===== src/rtl/pkg_1553.sv =====
// Shared MIL-STD-1553 decoder definitions: word geometry, FSM states, sync types.
package pkg_1553;

  localparam int WORD_BITS = 16;
  localparam int SYNC_BITS = 3;

  typedef enum logic [1:0] {IDLE, DATA, CHECK} rx_state_t;

  // Sync-type encoding shared with the transmit encoder
  typedef enum logic [1:0] {
    SYNC_NONE = 2'b00,
    SYNC_CSW  = 2'b01,
    SYNC_DW   = 2'b10
  } sync_t;

  function automatic logic odd_parity_fail(input logic [WORD_BITS:0] bits);
    return ~(^bits);
  endfunction

endpackage


===== src/rtl/manchester_rx_1553_if.sv =====
// Receive-side bus bundle between the 1553 word decoder and the protocol logic.
interface manchester_rx_1553_if;
  logic                            rx_data;
  logic [pkg_1553::WORD_BITS-1:0]  rx_dword;
  logic                            rx_dval;
  logic                            rx_csw;
  logic                            rx_dw;
  logic                            rx_perr;
  logic                            rx_merr;
  logic                            rx_busy;

  modport master (
    input  rx_data,
    output rx_dword, rx_dval, rx_csw, rx_dw, rx_perr, rx_merr, rx_busy
  );

  modport slave (
    output rx_data,
    input  rx_dword, rx_dval, rx_csw, rx_dw, rx_perr, rx_merr, rx_busy
  );
endinterface


===== src/rtl/sync_detect_1553.sv =====
// Synchronizes rx_data, keeps a 3-bit-time sample window and matches both sync patterns.
module sync_detect_1553
  import pkg_1553::*;
#(
  parameter int SPB = 8
) (
  input  logic dec_clk,
  input  logic rst_n,
  input  logic rx_data,
  output logic rx_s,
  output logic csw_hit,
  output logic dw_hit
);

  localparam int WLEN = SYNC_BITS * SPB;
  localparam int H    = WLEN / 2;

  logic            s1, s2;
  logic [WLEN-1:0] w;
  logic            unused_dc;

  always_ff @(posedge dec_clk or negedge rst_n) begin
    if (!rst_n) begin
      s1 <= 1'b0;
      s2 <= 1'b0;
      w  <= '0;
    end else begin
      s1 <= rx_data;
      s2 <= s1;
      w  <= {w[WLEN-2:0], s2};
    end
  end

  // The two samples around the mid-sync edge are ignored to allow +/-1 sample skew
  assign unused_dc = ^w[H:H-1];
  assign csw_hit   = (&w[WLEN-1:H+1]) & ~(|w[H-2:0]);
  assign dw_hit    = ~(|w[WLEN-1:H+1]) & (&w[H-2:0]);
  assign rx_s      = w[0];

endmodule


===== src/rtl/manchester_rx_1553.sv =====
// MIL-STD-1553 Manchester II word decoder: sync hunt, bit-cell sampling, parity check.
module manchester_rx_1553
  import pkg_1553::*;
#(
  parameter int SPB = 8
) (
  input  logic                  dec_clk,
  input  logic                  rst_n,
  manchester_rx_1553_if.master  rx
);

  localparam int             CW   = $clog2(SPB);
  localparam logic [CW-1:0]  Q1   = CW'(SPB / 4);
  localparam logic [CW-1:0]  Q3   = CW'(3 * SPB / 4);
  localparam logic [CW-1:0]  LAST = CW'(SPB - 1);
  localparam logic [4:0]     PBIT = 5'(WORD_BITS);

  logic                 rx_s, csw_hit, dw_hit;
  rx_state_t            state;
  sync_t                styp;
  logic [CW-1:0]        scnt;
  logic [4:0]           bcnt;
  logic                 h1, h2;
  logic [WORD_BITS-1:0] shreg;
  logic [WORD_BITS-1:0] dword_q;
  logic                 dval_q, csw_q, dw_q, perr_q, merr_q, busy_q;

  sync_detect_1553 #(.SPB(SPB)) u_sync (
    .dec_clk (dec_clk),
    .rst_n   (rst_n),
    .rx_data (rx.rx_data),
    .rx_s    (rx_s),
    .csw_hit (csw_hit),
    .dw_hit  (dw_hit)
  );

  always_ff @(posedge dec_clk or negedge rst_n) begin
    if (!rst_n) begin
      state   <= IDLE;
      styp    <= SYNC_NONE;
      scnt    <= '0;
      bcnt    <= '0;
      h1      <= 1'b0;
      h2      <= 1'b0;
      shreg   <= '0;
      dword_q <= '0;
      dval_q  <= 1'b0;
      csw_q   <= 1'b0;
      dw_q    <= 1'b0;
      perr_q  <= 1'b0;
      merr_q  <= 1'b0;
      busy_q  <= 1'b0;
    end else begin
      dval_q <= 1'b0;
      merr_q <= 1'b0;
      case (state)
        IDLE: begin
          if (csw_hit || dw_hit) begin
            styp   <= csw_hit ? SYNC_CSW : SYNC_DW;
            scnt   <= '0;
            bcnt   <= '0;
            busy_q <= 1'b1;
            state  <= DATA;
          end
        end
        DATA: begin
          scnt <= scnt + CW'(1);
          if (scnt == Q1) h1 <= rx_s;
          if (scnt == Q3) h2 <= rx_s;
          if (scnt == LAST) begin
            scnt <= '0;
            if (h1 == h2) begin
              merr_q <= 1'b1;
              busy_q <= 1'b0;
              state  <= IDLE;
            end else if (bcnt == PBIT) begin
              // Strobe on the parity resolve; CHECK only spaces out the next hunt
              dword_q <= shreg;
              csw_q   <= (styp == SYNC_CSW);
              dw_q    <= (styp == SYNC_DW);
              perr_q  <= odd_parity_fail({shreg, h1});
              dval_q  <= 1'b1;
              busy_q  <= 1'b0;
              state   <= CHECK;
            end else begin
              shreg <= {shreg[WORD_BITS-2:0], h1};
              bcnt  <= bcnt + 5'd1;
            end
          end
        end
        CHECK:   state <= IDLE;
        default: state <= IDLE;
      endcase
    end
  end

  assign rx.rx_dword = dword_q;
  assign rx.rx_dval  = dval_q;
  assign rx.rx_csw   = csw_q;
  assign rx.rx_dw    = dw_q;
  assign rx.rx_perr  = perr_q;
  assign rx.rx_merr  = merr_q;
  assign rx.rx_busy  = busy_q;

endmodule


===== src/flat_wrapper.sv =====
// flat-port wrapper written by rule: the top's interface ports become plain ports
module manchester_rx_1553_flat import pkg_1553::*;
#(
  parameter int SPB = 8
)
  (dec_clk, rst_n, rx_rx_data, rx_rx_dword, rx_rx_dval, rx_rx_csw, rx_rx_dw, rx_rx_perr, rx_rx_merr, rx_rx_busy);
  manchester_rx_1553_if rx_i ();
  input  logic dec_clk;
  input  logic rst_n;
  input wire logic [$bits(rx_i.rx_data)-1:0] rx_rx_data;
  output wire logic [$bits(rx_i.rx_dword)-1:0] rx_rx_dword;
  output wire logic [$bits(rx_i.rx_dval)-1:0] rx_rx_dval;
  output wire logic [$bits(rx_i.rx_csw)-1:0] rx_rx_csw;
  output wire logic [$bits(rx_i.rx_dw)-1:0] rx_rx_dw;
  output wire logic [$bits(rx_i.rx_perr)-1:0] rx_rx_perr;
  output wire logic [$bits(rx_i.rx_merr)-1:0] rx_rx_merr;
  output wire logic [$bits(rx_i.rx_busy)-1:0] rx_rx_busy;
  assign rx_i.rx_data = rx_rx_data;
  assign rx_rx_dword = rx_i.rx_dword;
  assign rx_rx_dval = rx_i.rx_dval;
  assign rx_rx_csw = rx_i.rx_csw;
  assign rx_rx_dw = rx_i.rx_dw;
  assign rx_rx_perr = rx_i.rx_perr;
  assign rx_rx_merr = rx_i.rx_merr;
  assign rx_rx_busy = rx_i.rx_busy;
  manchester_rx_1553 #(.SPB(SPB)) u_core (.dec_clk(dec_clk), .rst_n(rst_n), .rx(rx_i));
endmodule

===== config.mk =====
export PLATFORM = asap7
export DESIGN_NAME = manchester_rx_1553_flat
export DESIGN_NICKNAME = d
export VERILOG_FILES = /design/src/rtl/pkg_1553.sv /design/src/rtl/manchester_rx_1553_if.sv /design/src/rtl/sync_detect_1553.sv /design/src/rtl/manchester_rx_1553.sv /design/src/flat_wrapper.sv
export SDC_FILE = /design/constraint.sdc
export NUM_CORES = 1
export LEC_CHECK = 0
export BUFFER_PORTS_ARGS = -buffer_cell BUFx2_ASAP7_75t_R
export CAP_MARGIN = 10
export CELL_PAD_IN_SITES_DETAIL_PLACEMENT = 0
export CELL_PAD_IN_SITES_GLOBAL_PLACEMENT = 1
export CORE_MARGIN = 1.2
export CORE_UTILIZATION = 54
export CORNER = BC
export CTS_CLUSTER_DIAMETER = 8
export CTS_CLUSTER_SIZE = 24
export DETAILED_ROUTE_END_ITERATION = 8
export HOLD_SLACK_MARGIN = 10.0
export PLACE_DENSITY = 0.94
export SLEW_MARGIN = 20
export SYNTH_ARGS = -nofsm -noshare
export SYNTH_HDL_FRONTEND = slang
export SYNTH_SLANG_ARGS = --single-unit

===== constraint.sdc =====
# times in ps, capacitances in fF
create_clock -name dec_clk -period 590 [get_ports dec_clk]
set_clock_uncertainty 20 [all_clocks]
set_input_delay 88.5 -clock dec_clk [delete_from_list [all_inputs] [get_ports dec_clk]]
set_output_delay 88.5 -clock dec_clk [all_outputs]
set_load 2 [all_outputs]

==> flow_metrics.tcl, run 1 <==
set metrics [dict create \
    num_rows 35 \
    die_y_um 12.1 \
    min_path_type "reg -> reg" \
    finalHoldViolCount 0 \
    place.gp.congestion 0.576 \
    cp_data_required_time_ps 603 \
    yosys.area.top_type "DFFASRHQNx1" \
    dp_hpwl_um 506 \
    hold_path_depth 1 \
    clock_path_buffers 2 \
    yosysMostFrequentCell "DFFASRHQNx1" \
    antenna_left 0 \
    place_worst_setup_slack_ps 305 \
    switchingPower_uw 79.0 \
    r2r_end "u_core.bcnt[2]" \
    htreeDepth 3 \
    core_sq_um 90.8 \
    tns_ps 0 \
    synthArstFlopShare_pct 100 \
    drt_wl_total_um 715 \
    vias 2904 \
    intPower_uw 197 \
    clock.fmax_ghz 3.43 \
    layout_min_cycle_time_ps 291 \
    nets 426 \
    avgSynthCellArea_sq_um 0.160 \
    start_util_pct 55.6 \
    end_kind "flop" \
    powerDensity_mw_per_mm2 4630 \
    drt-initial-drc-count 41 \
    synth-main-ff-cell "DFFASRHQNx1" \
    min_from "u_core.u_sync.s2" \
    dieWidth_um 12.1 \
    grt_pass1_wl_mm 1.22 \
    ir_worst_vdd_mv 1.59 \
    grt_overflow 0 \
    grt_max_degree 79 \
    cts_tree "built" \
    finalCritPeriodShare_pct 49.4 \
    ctsHoldBuffers 1 \
    pwr-share-seq_pct 46.8 \
    arrival_ps 304 \
    diodes 0 \
    ioPinCount 25 \
    syn2layout_area_growth_pct 18.0 \
    clock_sinks 78 \
    ff2ff_setup_slack_ps 299 \
    finalMaxSlewViolations 0 \
    clkLatencyLatePin_ps 47 \
    cts.repair.resized 0 \
    drcViolationCount 0 \
    port_buffers 24 \
    fillers 447 \
    finalNonFillerCells 498 \
    post_drt_wl_per_cell_um 1.44 \
    die-area_sq_um 146 \
    synthTopCellsByArea "DFFASRHQNx1 (59%), INVx1 (5.2%), XNOR2x2 (4.8%)" \
    crit_path_start_kind "flop" \
    cp-startpoint "u_core.state[0]" \
    status "complete, no violations" \
    netlist_area_sq_um 50.5 \
    power_frac_comb_pct 5.0 \
    finalSetupViolCount 0 \
    cts_setup_buffers 0 \
    syn_inst 315 \
    worst_pin_slew_ps 181 \
    dp.cells 479 \
    grt_usage_pct 6.26 \
    path_clk_slew_ps 26 \
    synthDistinctLibCells 26 \
    vias_per_cell 5.83 \
    slew-limit-headroom_pct 43.4 \
    critPathMaxFanout 24 \
    clkPwrFrac_pct 48.1 \
    synthTopCellsByCount "DFFASRHQNx1 (78), INVx1 (60), NAND2x1 (26)" \
    grt_pass1_vias 2688 \
    synth_warnings 1 \
    cts_buffers 9 \
    critical_path_class "reg -> reg" \
    r2r-start "u_core.state[0]" \
    synthDominantCellAreaShare_pct 58.5 \
    grt_setup_unrepaired "false" \
    fin_ws_ps 299 \
    ys_seq_area_share_pct 58.5 \
    dr.pass1.iters 4 \
    cts_root_buffer "BUFx2" \
    drive_gt1_share_pct 26.6 \
    drv_cap 0 \
    rr_worst_depth 6 \
    finalPower_uw 276 \
    leakagePower_uw 0.0285 \
    synth_seq_cells 78 \
    hold_end "u_core.u_sync.w[0]" \
    netSwitchingFraction_pct 28.6 \
]
==> placed cells by master, fill, tap and decap left out, types with 7 or more instances in the layout <==
| cell | instances |
|---|---|
| AND2x2 | 21 |
| AND3x1 | 9 |
| AND4x1 | 8 |
| AO21x1 | 7 |
| AOI21x1 | 18 |
| BUFx2 | 36 |
| DFFASRHQNx1 | 78 |
| INVx1 | 60 |
| NAND2x1 | 26 |
| OA21x2 | 21 |
| OAI21x1 | 8 |
| OR3x1 | 9 |
| TIEHIx1 | 78 |
| XNOR2x2 | 15 |
==> per-layer routing <==
layer / track usage (%) / wire length (um)
M2: 14.3 / 276
M3: 12.7 / 357
M4: 1.56 / 60
M5: 2.33 / 21
M6: 0 / 0
M7: 0 / 0
==> worst max path at each step <==
stage	cells past startpoint	slack, ps	endpoint
after global placement	6	308	u_core.bcnt[2]
final	6	299	u_core.bcnt[2]
after CTS	6	298	u_core.bcnt[2]
after detailed placement	6	305	u_core.bcnt[2]
after floorplan	6	367	u_core.state[0]
after global routing	6	289	u_core.bcnt[1]
==> through the flow <==
step                      instance area (sq um)  hold WS (ps)  utilization, %
after floorplan                            53.9          10.8               -
after global placement                     57.1          11.1            62.9
after detailed placement                   57.1          11.3            62.9
after CTS                                  59.0          11.7            64.9
after global routing                       59.6          12.2            65.6
final                                      59.6          11.7            65.6
==> critical path, stage by stage, from the launching register on <==
cell and delay, ps:
DFFASRHQNx1 49, INVx1 21, NAND2x1 28, OR4x1 95, OR4x1 39, OA21x2 15, OAI21x1 6
==> cell families (layout without fill, tap and decap cells) <==
group                  after synthesis  count (layout)  share of synthesized area [%]
AND/OR/NAND/NOR                     89              89                           16.1
flip-flops                          78              78                           58.5
other                                1              78                         0.0866
AO/OA/AOI/OAI                       61              61                           13.2
buffers and inverters               68             104                           6.41
XOR/XNOR                            18              18                           5.71
==> flip-flops by register name, summed over array words and instances, names as in the netlist, 2 cells and up <==
name                cells
u_core.shreg           16
u_core.styp             2
u_core.rx.rx_dword     16
u_core.state            2
u_core.bcnt             5
u_core.u_sync.w        24
u_core.scnt             3
==> final cells by class <==
class                           instances  area [sq um]  share of cell area (%)
Clock inverter                          1        0.0875                   0.147
Sequential cell                        78          29.6                    49.6
Timing Repair Buffer                   27          2.46                    4.13
Tie cell                               78          3.41                    5.72
Multi-Input combinational cell        168          17.7                    29.7
Clock buffer                           15          1.68                    2.81
Inverter                               61          2.68                    4.50
Tap cell                               70          2.04                    3.42
==> power by group through the flow <==
| stage | combinational, uW | clock (uW) | sequential [uW] |
|---|---|---|---|
| after floorplan | 7.33 | 0 | 133 |
| after global placement | 11.5 | 0 | 134 |
| after detailed placement | 11.7 | 0 | 134 |
| after CTS | 11.9 | 134 | 130 |
| after global routing | 15.1 | 140 | 130 |
| final | 13.9 | 133 | 129 |
No activity file was read; power rests on OpenSTA's default activity.
==> run 2, diff against run 1 <==
--- a/config.mk
+++ b/config.mk
@@ -10,13 +10,13 @@
 export CELL_PAD_IN_SITES_DETAIL_PLACEMENT = 0
 export CELL_PAD_IN_SITES_GLOBAL_PLACEMENT = 1
 export CORE_MARGIN = 1.2
-export CORE_UTILIZATION = 54
+export CORE_UTILIZATION = 50
 export CORNER = BC
 export CTS_CLUSTER_DIAMETER = 8
 export CTS_CLUSTER_SIZE = 24
 export DETAILED_ROUTE_END_ITERATION = 8
 export HOLD_SLACK_MARGIN = 10.0
-export PLACE_DENSITY = 0.94
+export PLACE_DENSITY = 0.89
 export SLEW_MARGIN = 20
 export SYNTH_ARGS = -nofsm -noshare
 export SYNTH_HDL_FRONTEND = slang
==> constraint.sdc (replaced) <==
# times in ps, capacitances in fF
create_clock -name dec_clk -period 270 [get_ports dec_clk]
set_clock_uncertainty 20 [all_clocks]
set_input_delay 40.5 -clock dec_clk [delete_from_list [all_inputs] [get_ports dec_clk]]
set_output_delay 40.5 -clock dec_clk [all_outputs]
set_load 2 [all_outputs]
==> run 2 against run 1 <==
  * Wire length grew 2.0%
  * Sequential cell count did not move
  * Global-route usage barely moved
  * Sequential share of layout area hardly changed
  * Clock power rose by 80%
  * Hold slack is essentially flat
  * Core utilization is 4.3 points lower
  * Register-to-register slack lost 270 ps
  * Combinational power up 110%
  * Setup slack got worse by 270 ps
  * Total power is 100% higher
  * Largest power group is now sequential cells
==> flow_metrics.tcl, run 2 (synthesis gave the netlist of run 1 again) <==
set metrics [dict create \
    clock_path_buffers 2 \
    regMostFlops "u_core.u_sync.w" \
    cp_data_required_time_ps 285 \
    cts_tree "built" \
    ir_worst_vdd_mv 3.85 \
    min_path_type "reg -> reg" \
    finalSetupViolCount 0 \
    grt_pass1_wl_mm 1.27 \
    cts_setup_buffers 0 \
    cts.repair.resized 0 \
    finalMaxSlewViolations 0 \
    multiInputGateArea_sq_um 17.7 \
    arrival_ps 260 \
    final_cell_mix "DFFASRHQNx1 (78), TIEHIx1 (78), INVx1 (60)" \
    die_y_um 12.5 \
    grt_max_degree 35 \
    grt_usage_pct 6.28 \
    cp-startpoint "u_core.state[0]" \
    leakagePower_uw 0.0284 \
    ctsHoldBuffers 7 \
    drv_cap 0 \
    start_util_pct 52.0 \
    critPathMaxFanout 34 \
    path_clk_slew_ps 27 \
    drt-initial-drc-count 82 \
    r2r_end "u_core.rx.rx_dword[10]" \
    ioPinCount 25 \
    clock_sinks 78 \
    grt_overflow 0 \
    critical_path_class "reg -> reg" \
    cts_buffers 9 \
    grt_pass1_vias 2883 \
    antenna_left 0 \
    critPathCapture "u_core.rx.rx_dword[10]" \
    stdcell_area_sq_um 59.6 \
    htreeDepth 3 \
    grt_setup_unrepaired "false" \
    core_sq_um 97.1 \
    placed_area_sq_um 57.8 \
    rr_worst_depth 6 \
    largest_reg_flops 24 \
    dr.pass1.iters 4 \
    finalPower_uw 551 \
    drt_wl_total_um 729 \
    seqCellArea_sq_um 29.6 \
    vias 3017 \
    syn2layout_area_growth_pct 17.9 \
    drcViolationCount 0 \
    clock.fmax_ghz 4.08 \
    nets 436 \
    end_kind "flop" \
    drive_gt1_share_pct 28.0 \
    worst_pin_slew_ps 84.0 \
    powerDensity_mw_per_mm2 9240 \
    r2r-start "u_core.state[0]" \
    slew-limit-headroom_pct 73.7 \
    crit_path_start_kind "flop" \
    layout_min_cycle_time_ps 245 \
    ff2ff_setup_slack_ps 25 \
    post_drt_wl_per_cell_um 1.44 \
    finalHoldViolCount 0 \
    num_rows 36 \
    place.gp.congestion 0.559 \
    cts_root_buffer "BUFx2" \
    fillers 506 \
    dieWidth_um 12.5 \
    diodes 0 \
    port_buffers 24 \
    dp_hpwl_um 532 \
    vias_per_cell 5.94 \
    die-area_sq_um 155 \
    finalCritPeriodShare_pct 90.9 \
    status "complete, no violations" \
    clkLatencyLatePin_ps 48 \
    tns_ps 0 \
]
run 2: worst min path at each step:
stage	end	from	cells after the start	slack (ps)
after floorplan	u_core.bcnt[0]	rst_n	0	4
after global placement	u_core.u_sync.w[0]	u_core.u_sync.s2	1	11
after detailed placement	u_core.u_sync.w[0]	u_core.u_sync.s2	1	12
after CTS	u_core.u_sync.w[0]	u_core.u_sync.s2	1	12
after global routing	u_core.u_sync.w[0]	u_core.u_sync.s2	1	12
final	u_core.u_sync.w[0]	u_core.u_sync.s2	1	12
run 2: cell type report:
type	count	area share (%)
flip-flops and latches	78	49.6
multi-input cells	168	29.7
tie cells	78	5.73
repair buffers	37	4.77
inverters	61	4.50
well taps	72	3.52
clock buffers	11	1.79
clock inverters	3	0.391
run 2: critical path, cell delays in order (launching register included):
cell and delay [ps]:
DFFASRHQNx1 53, INVx1 23, NAND2x1 24, OR4x1 40, INVx2 13, BUFx6f 24
OA21x2 23
run 2: power breakdown:
part / internal (uW) / switching (uW)
registers: 276 / 6.56
logic: 5.65 / 23.5
clock network: 92.4 / 146
run 2: per-stage QoR:
stage,instances,util [%],hold WS (ps),setup WS [ps]
2_1_floorplan,392,-,3.60,46.8
3_3_place_gp,487,59.5,11.2,37.1
3_5_place_dp,487,59.5,11.5,36.2
4_1_cts,508,61.4,11.7,29.7
5_1_grt,508,61.4,12.5,21.1
6_report,508,61.4,11.7,24.6
run 2: routing by layer:
layer	vias up	share of wire, %	global-route usage [%]	wire length [um]
M1	1159	-	-	-
M2	1685	37	14.2	273
M3	151	50	12.4	368
M4	22	8.9	2.07	65
M5	0	3.0	2.30	22
M6	0	0	0	0
M7	-	0	0	0
==> run 3, diff against run 2 <==
==> constraint.sdc (replaced) <==
# times in ps, capacitances in fF
create_clock -name dec_clk -period 270 [get_ports dec_clk]
set_clock_uncertainty 20 [all_clocks]
set_input_delay 27 -clock dec_clk [delete_from_list [all_inputs] [get_ports dec_clk]]
set_output_delay 27 -clock dec_clk [all_outputs]
set_load 2 [all_outputs]
==> run 3 against run 2 <==
  * Clock power decreased by 4%
  * Total power decreased by 1.4%
  * Sequential power about the same
  * Register-to-register slack got worse by 2 ps
  * Via count decreased by 0.40%
==> flow_metrics.tcl, run 3 (synthesis gave the netlist of run 1 again) <==
set metrics [dict create \
    powerDensity_mw_per_mm2 9080 \
    dr.pass1.iters 4 \
    clkLatencyLatePin_ps 48 \
    vias 3005 \
    finalCritPeriodShare_pct 91.6 \
    critical_path_class "reg -> reg" \
    crit_path_start_kind "flop" \
    dieWidth_um 12.5 \
    finalNonFillerCells 513 \
    vias_per_cell 5.86 \
    die-area_sq_um 155 \
    pwr-share-seq_pct 52.0 \
    drt-initial-drc-count 97 \
    power_frac_comb_pct 5.6 \
    clock_sinks 78 \
    slew-limit-headroom_pct 66.5 \
    placed_area_sq_um 57.8 \
    wl_m3_um 384 \
    cts_root_buffer "BUFx2" \
    regMostFlops "u_core.u_sync.w" \
    whs_ps 11.0 \
    fillers 533 \
    cp_data_required_time_ps 285 \
    drv_cap 0 \
    end_kind "flop" \
    wl_m2_um 275 \
    nets 439 \
    core_sq_um 97.1 \
    finalMaxSlewViolations 0 \
    finalPower_uw 543 \
    intPower_uw 349 \
    cts_tree "built" \
    grt_overflow 0 \
    grt_pass1_vias 2920 \
    multiInputGateArea_sq_um 17.7 \
    finalHoldViolCount 0 \
    grt_usage_pct 6.43 \
    syn2layout_area_growth_pct 18.4 \
    path_clk_slew_ps 30 \
    dp.cells 487 \
    start_util_pct 52.0 \
    cts_buffers 9 \
    final_cell_mix "DFFASRHQNx1 (78), TIEHIx1 (78), INVx1 (60)" \
    clock.fmax_ghz 4.04 \
    dr_wl_m4_um 57 \
    drive_gt1_share_pct 28.8 \
    drt_wl_total_um 739 \
    arrival_ps 262 \
    ir_worst_vdd_mv 3.14 \
    num_rows 36 \
    seqCellArea_sq_um 29.6 \
    ioPinCount 25 \
    cts_setup_buffers 0 \
    switchingPower_uw 194 \
    min_path_type "in -> async" \
    worst_pin_slew_ps 107 \
    layout_min_cycle_time_ps 247 \
    htreeDepth 3 \
    antenna_left 0 \
    port_buffers 24 \
    grt_pass1_wl_mm 1.30 \
    place.gp.congestion 0.557 \
    die_y_um 12.5 \
    grt_max_degree 35 \
    largest_reg_flops 24 \
    netSwitchingFraction_pct 35.7 \
    post_drt_wl_per_cell_um 1.44 \
    drcViolationCount 0 \
    clkPwrFrac_pct 42.3 \
    diodes 0 \
    grt_setup_unrepaired "false" \
    critPathMaxFanout 34 \
    status "complete, no violations" \
    stdcell_area_sq_um 59.9 \
    dp_hpwl_um 552 \
    finalSetupViolCount 0 \
    leakagePower_uw 0.0286 \
    tns_ps 0 \
    clock_path_buffers 2 \
]
## run 3: final timing paths
kind,to,slack [ps],from,cells past startpoint
setup reg to reg,u_core.rx.rx_dword[10],23,u_core.state[0],6
min in group dec_clk,u_core.u_sync.s2,12,u_core.u_sync.s1,1
hold reg to reg,u_core.u_sync.s2,12,u_core.u_sync.s1,1
setup / recovery,u_core.rx.rx_dword[10],23,u_core.state[0],6
hold / removal,u_core.u_sync.s2,11,rst_n,5
max in group asynchronous,u_core.rx.rx_perr,184,rst_n,5
## run 3: area by class of cell
type / instances / share of cell area, %
Tie cell: 78 / 5.70
Timing Repair Buffer: 40 / 5.21
Multi-Input combinational cell: 168 / 29.5
Tap cell: 72 / 3.51
Sequential cell: 78 / 49.4
Clock inverter: 6 / 0.926
Inverter: 61 / 4.48
Clock buffer: 10 / 1.22
## run 3: worst max-delay path, cell delays in order, from the launching register on
cell and delay, ps:
DFFASRHQNx1 53, INVx1 23, NAND2x1 25, OR4x1 41
INVx2 13, BUFx6f 23, OA21x2 24
## run 3: per-layer routing
metal	up-vias	track usage, %	share of wire [%]
M7	-	0	0
M4	20	1.94	7.7
M5	0	2.08	2.8
M3	126	13.5	52
M1	1167	-	-
M6	0	0	0
M2	1692	13.9	37
## run 3: stage by stage
step / worst slack [ps] / util [%]
2_1_floorplan: 46.8 / -
3_3_place_gp: 37.0 / 59.6
3_5_place_dp: 36.4 / 59.6
4_1_cts: 29.3 / 61.6
5_1_grt: 22.9 / 61.6
6_report: 22.6 / 61.6
## run 3: repair_timing
action	CTS	global route
endpoints found under the hold margin	32	0
hold buffers	10	0
endpoints found under the setup margin	0	0
gates resized for setup	0	0
## run 3: power groups by stage
stage / clock (uW) / sequential [uW] / combinational [uW]
after global routing: 247 / 284 / 33.3
final: 230 / 283 / 30.5
after detailed placement: 0 / 292 / 27.0
after global placement: 0 / 291 / 26.7
after CTS: 233 / 283 / 30.2
after floorplan: 0 / 291 / 16.0
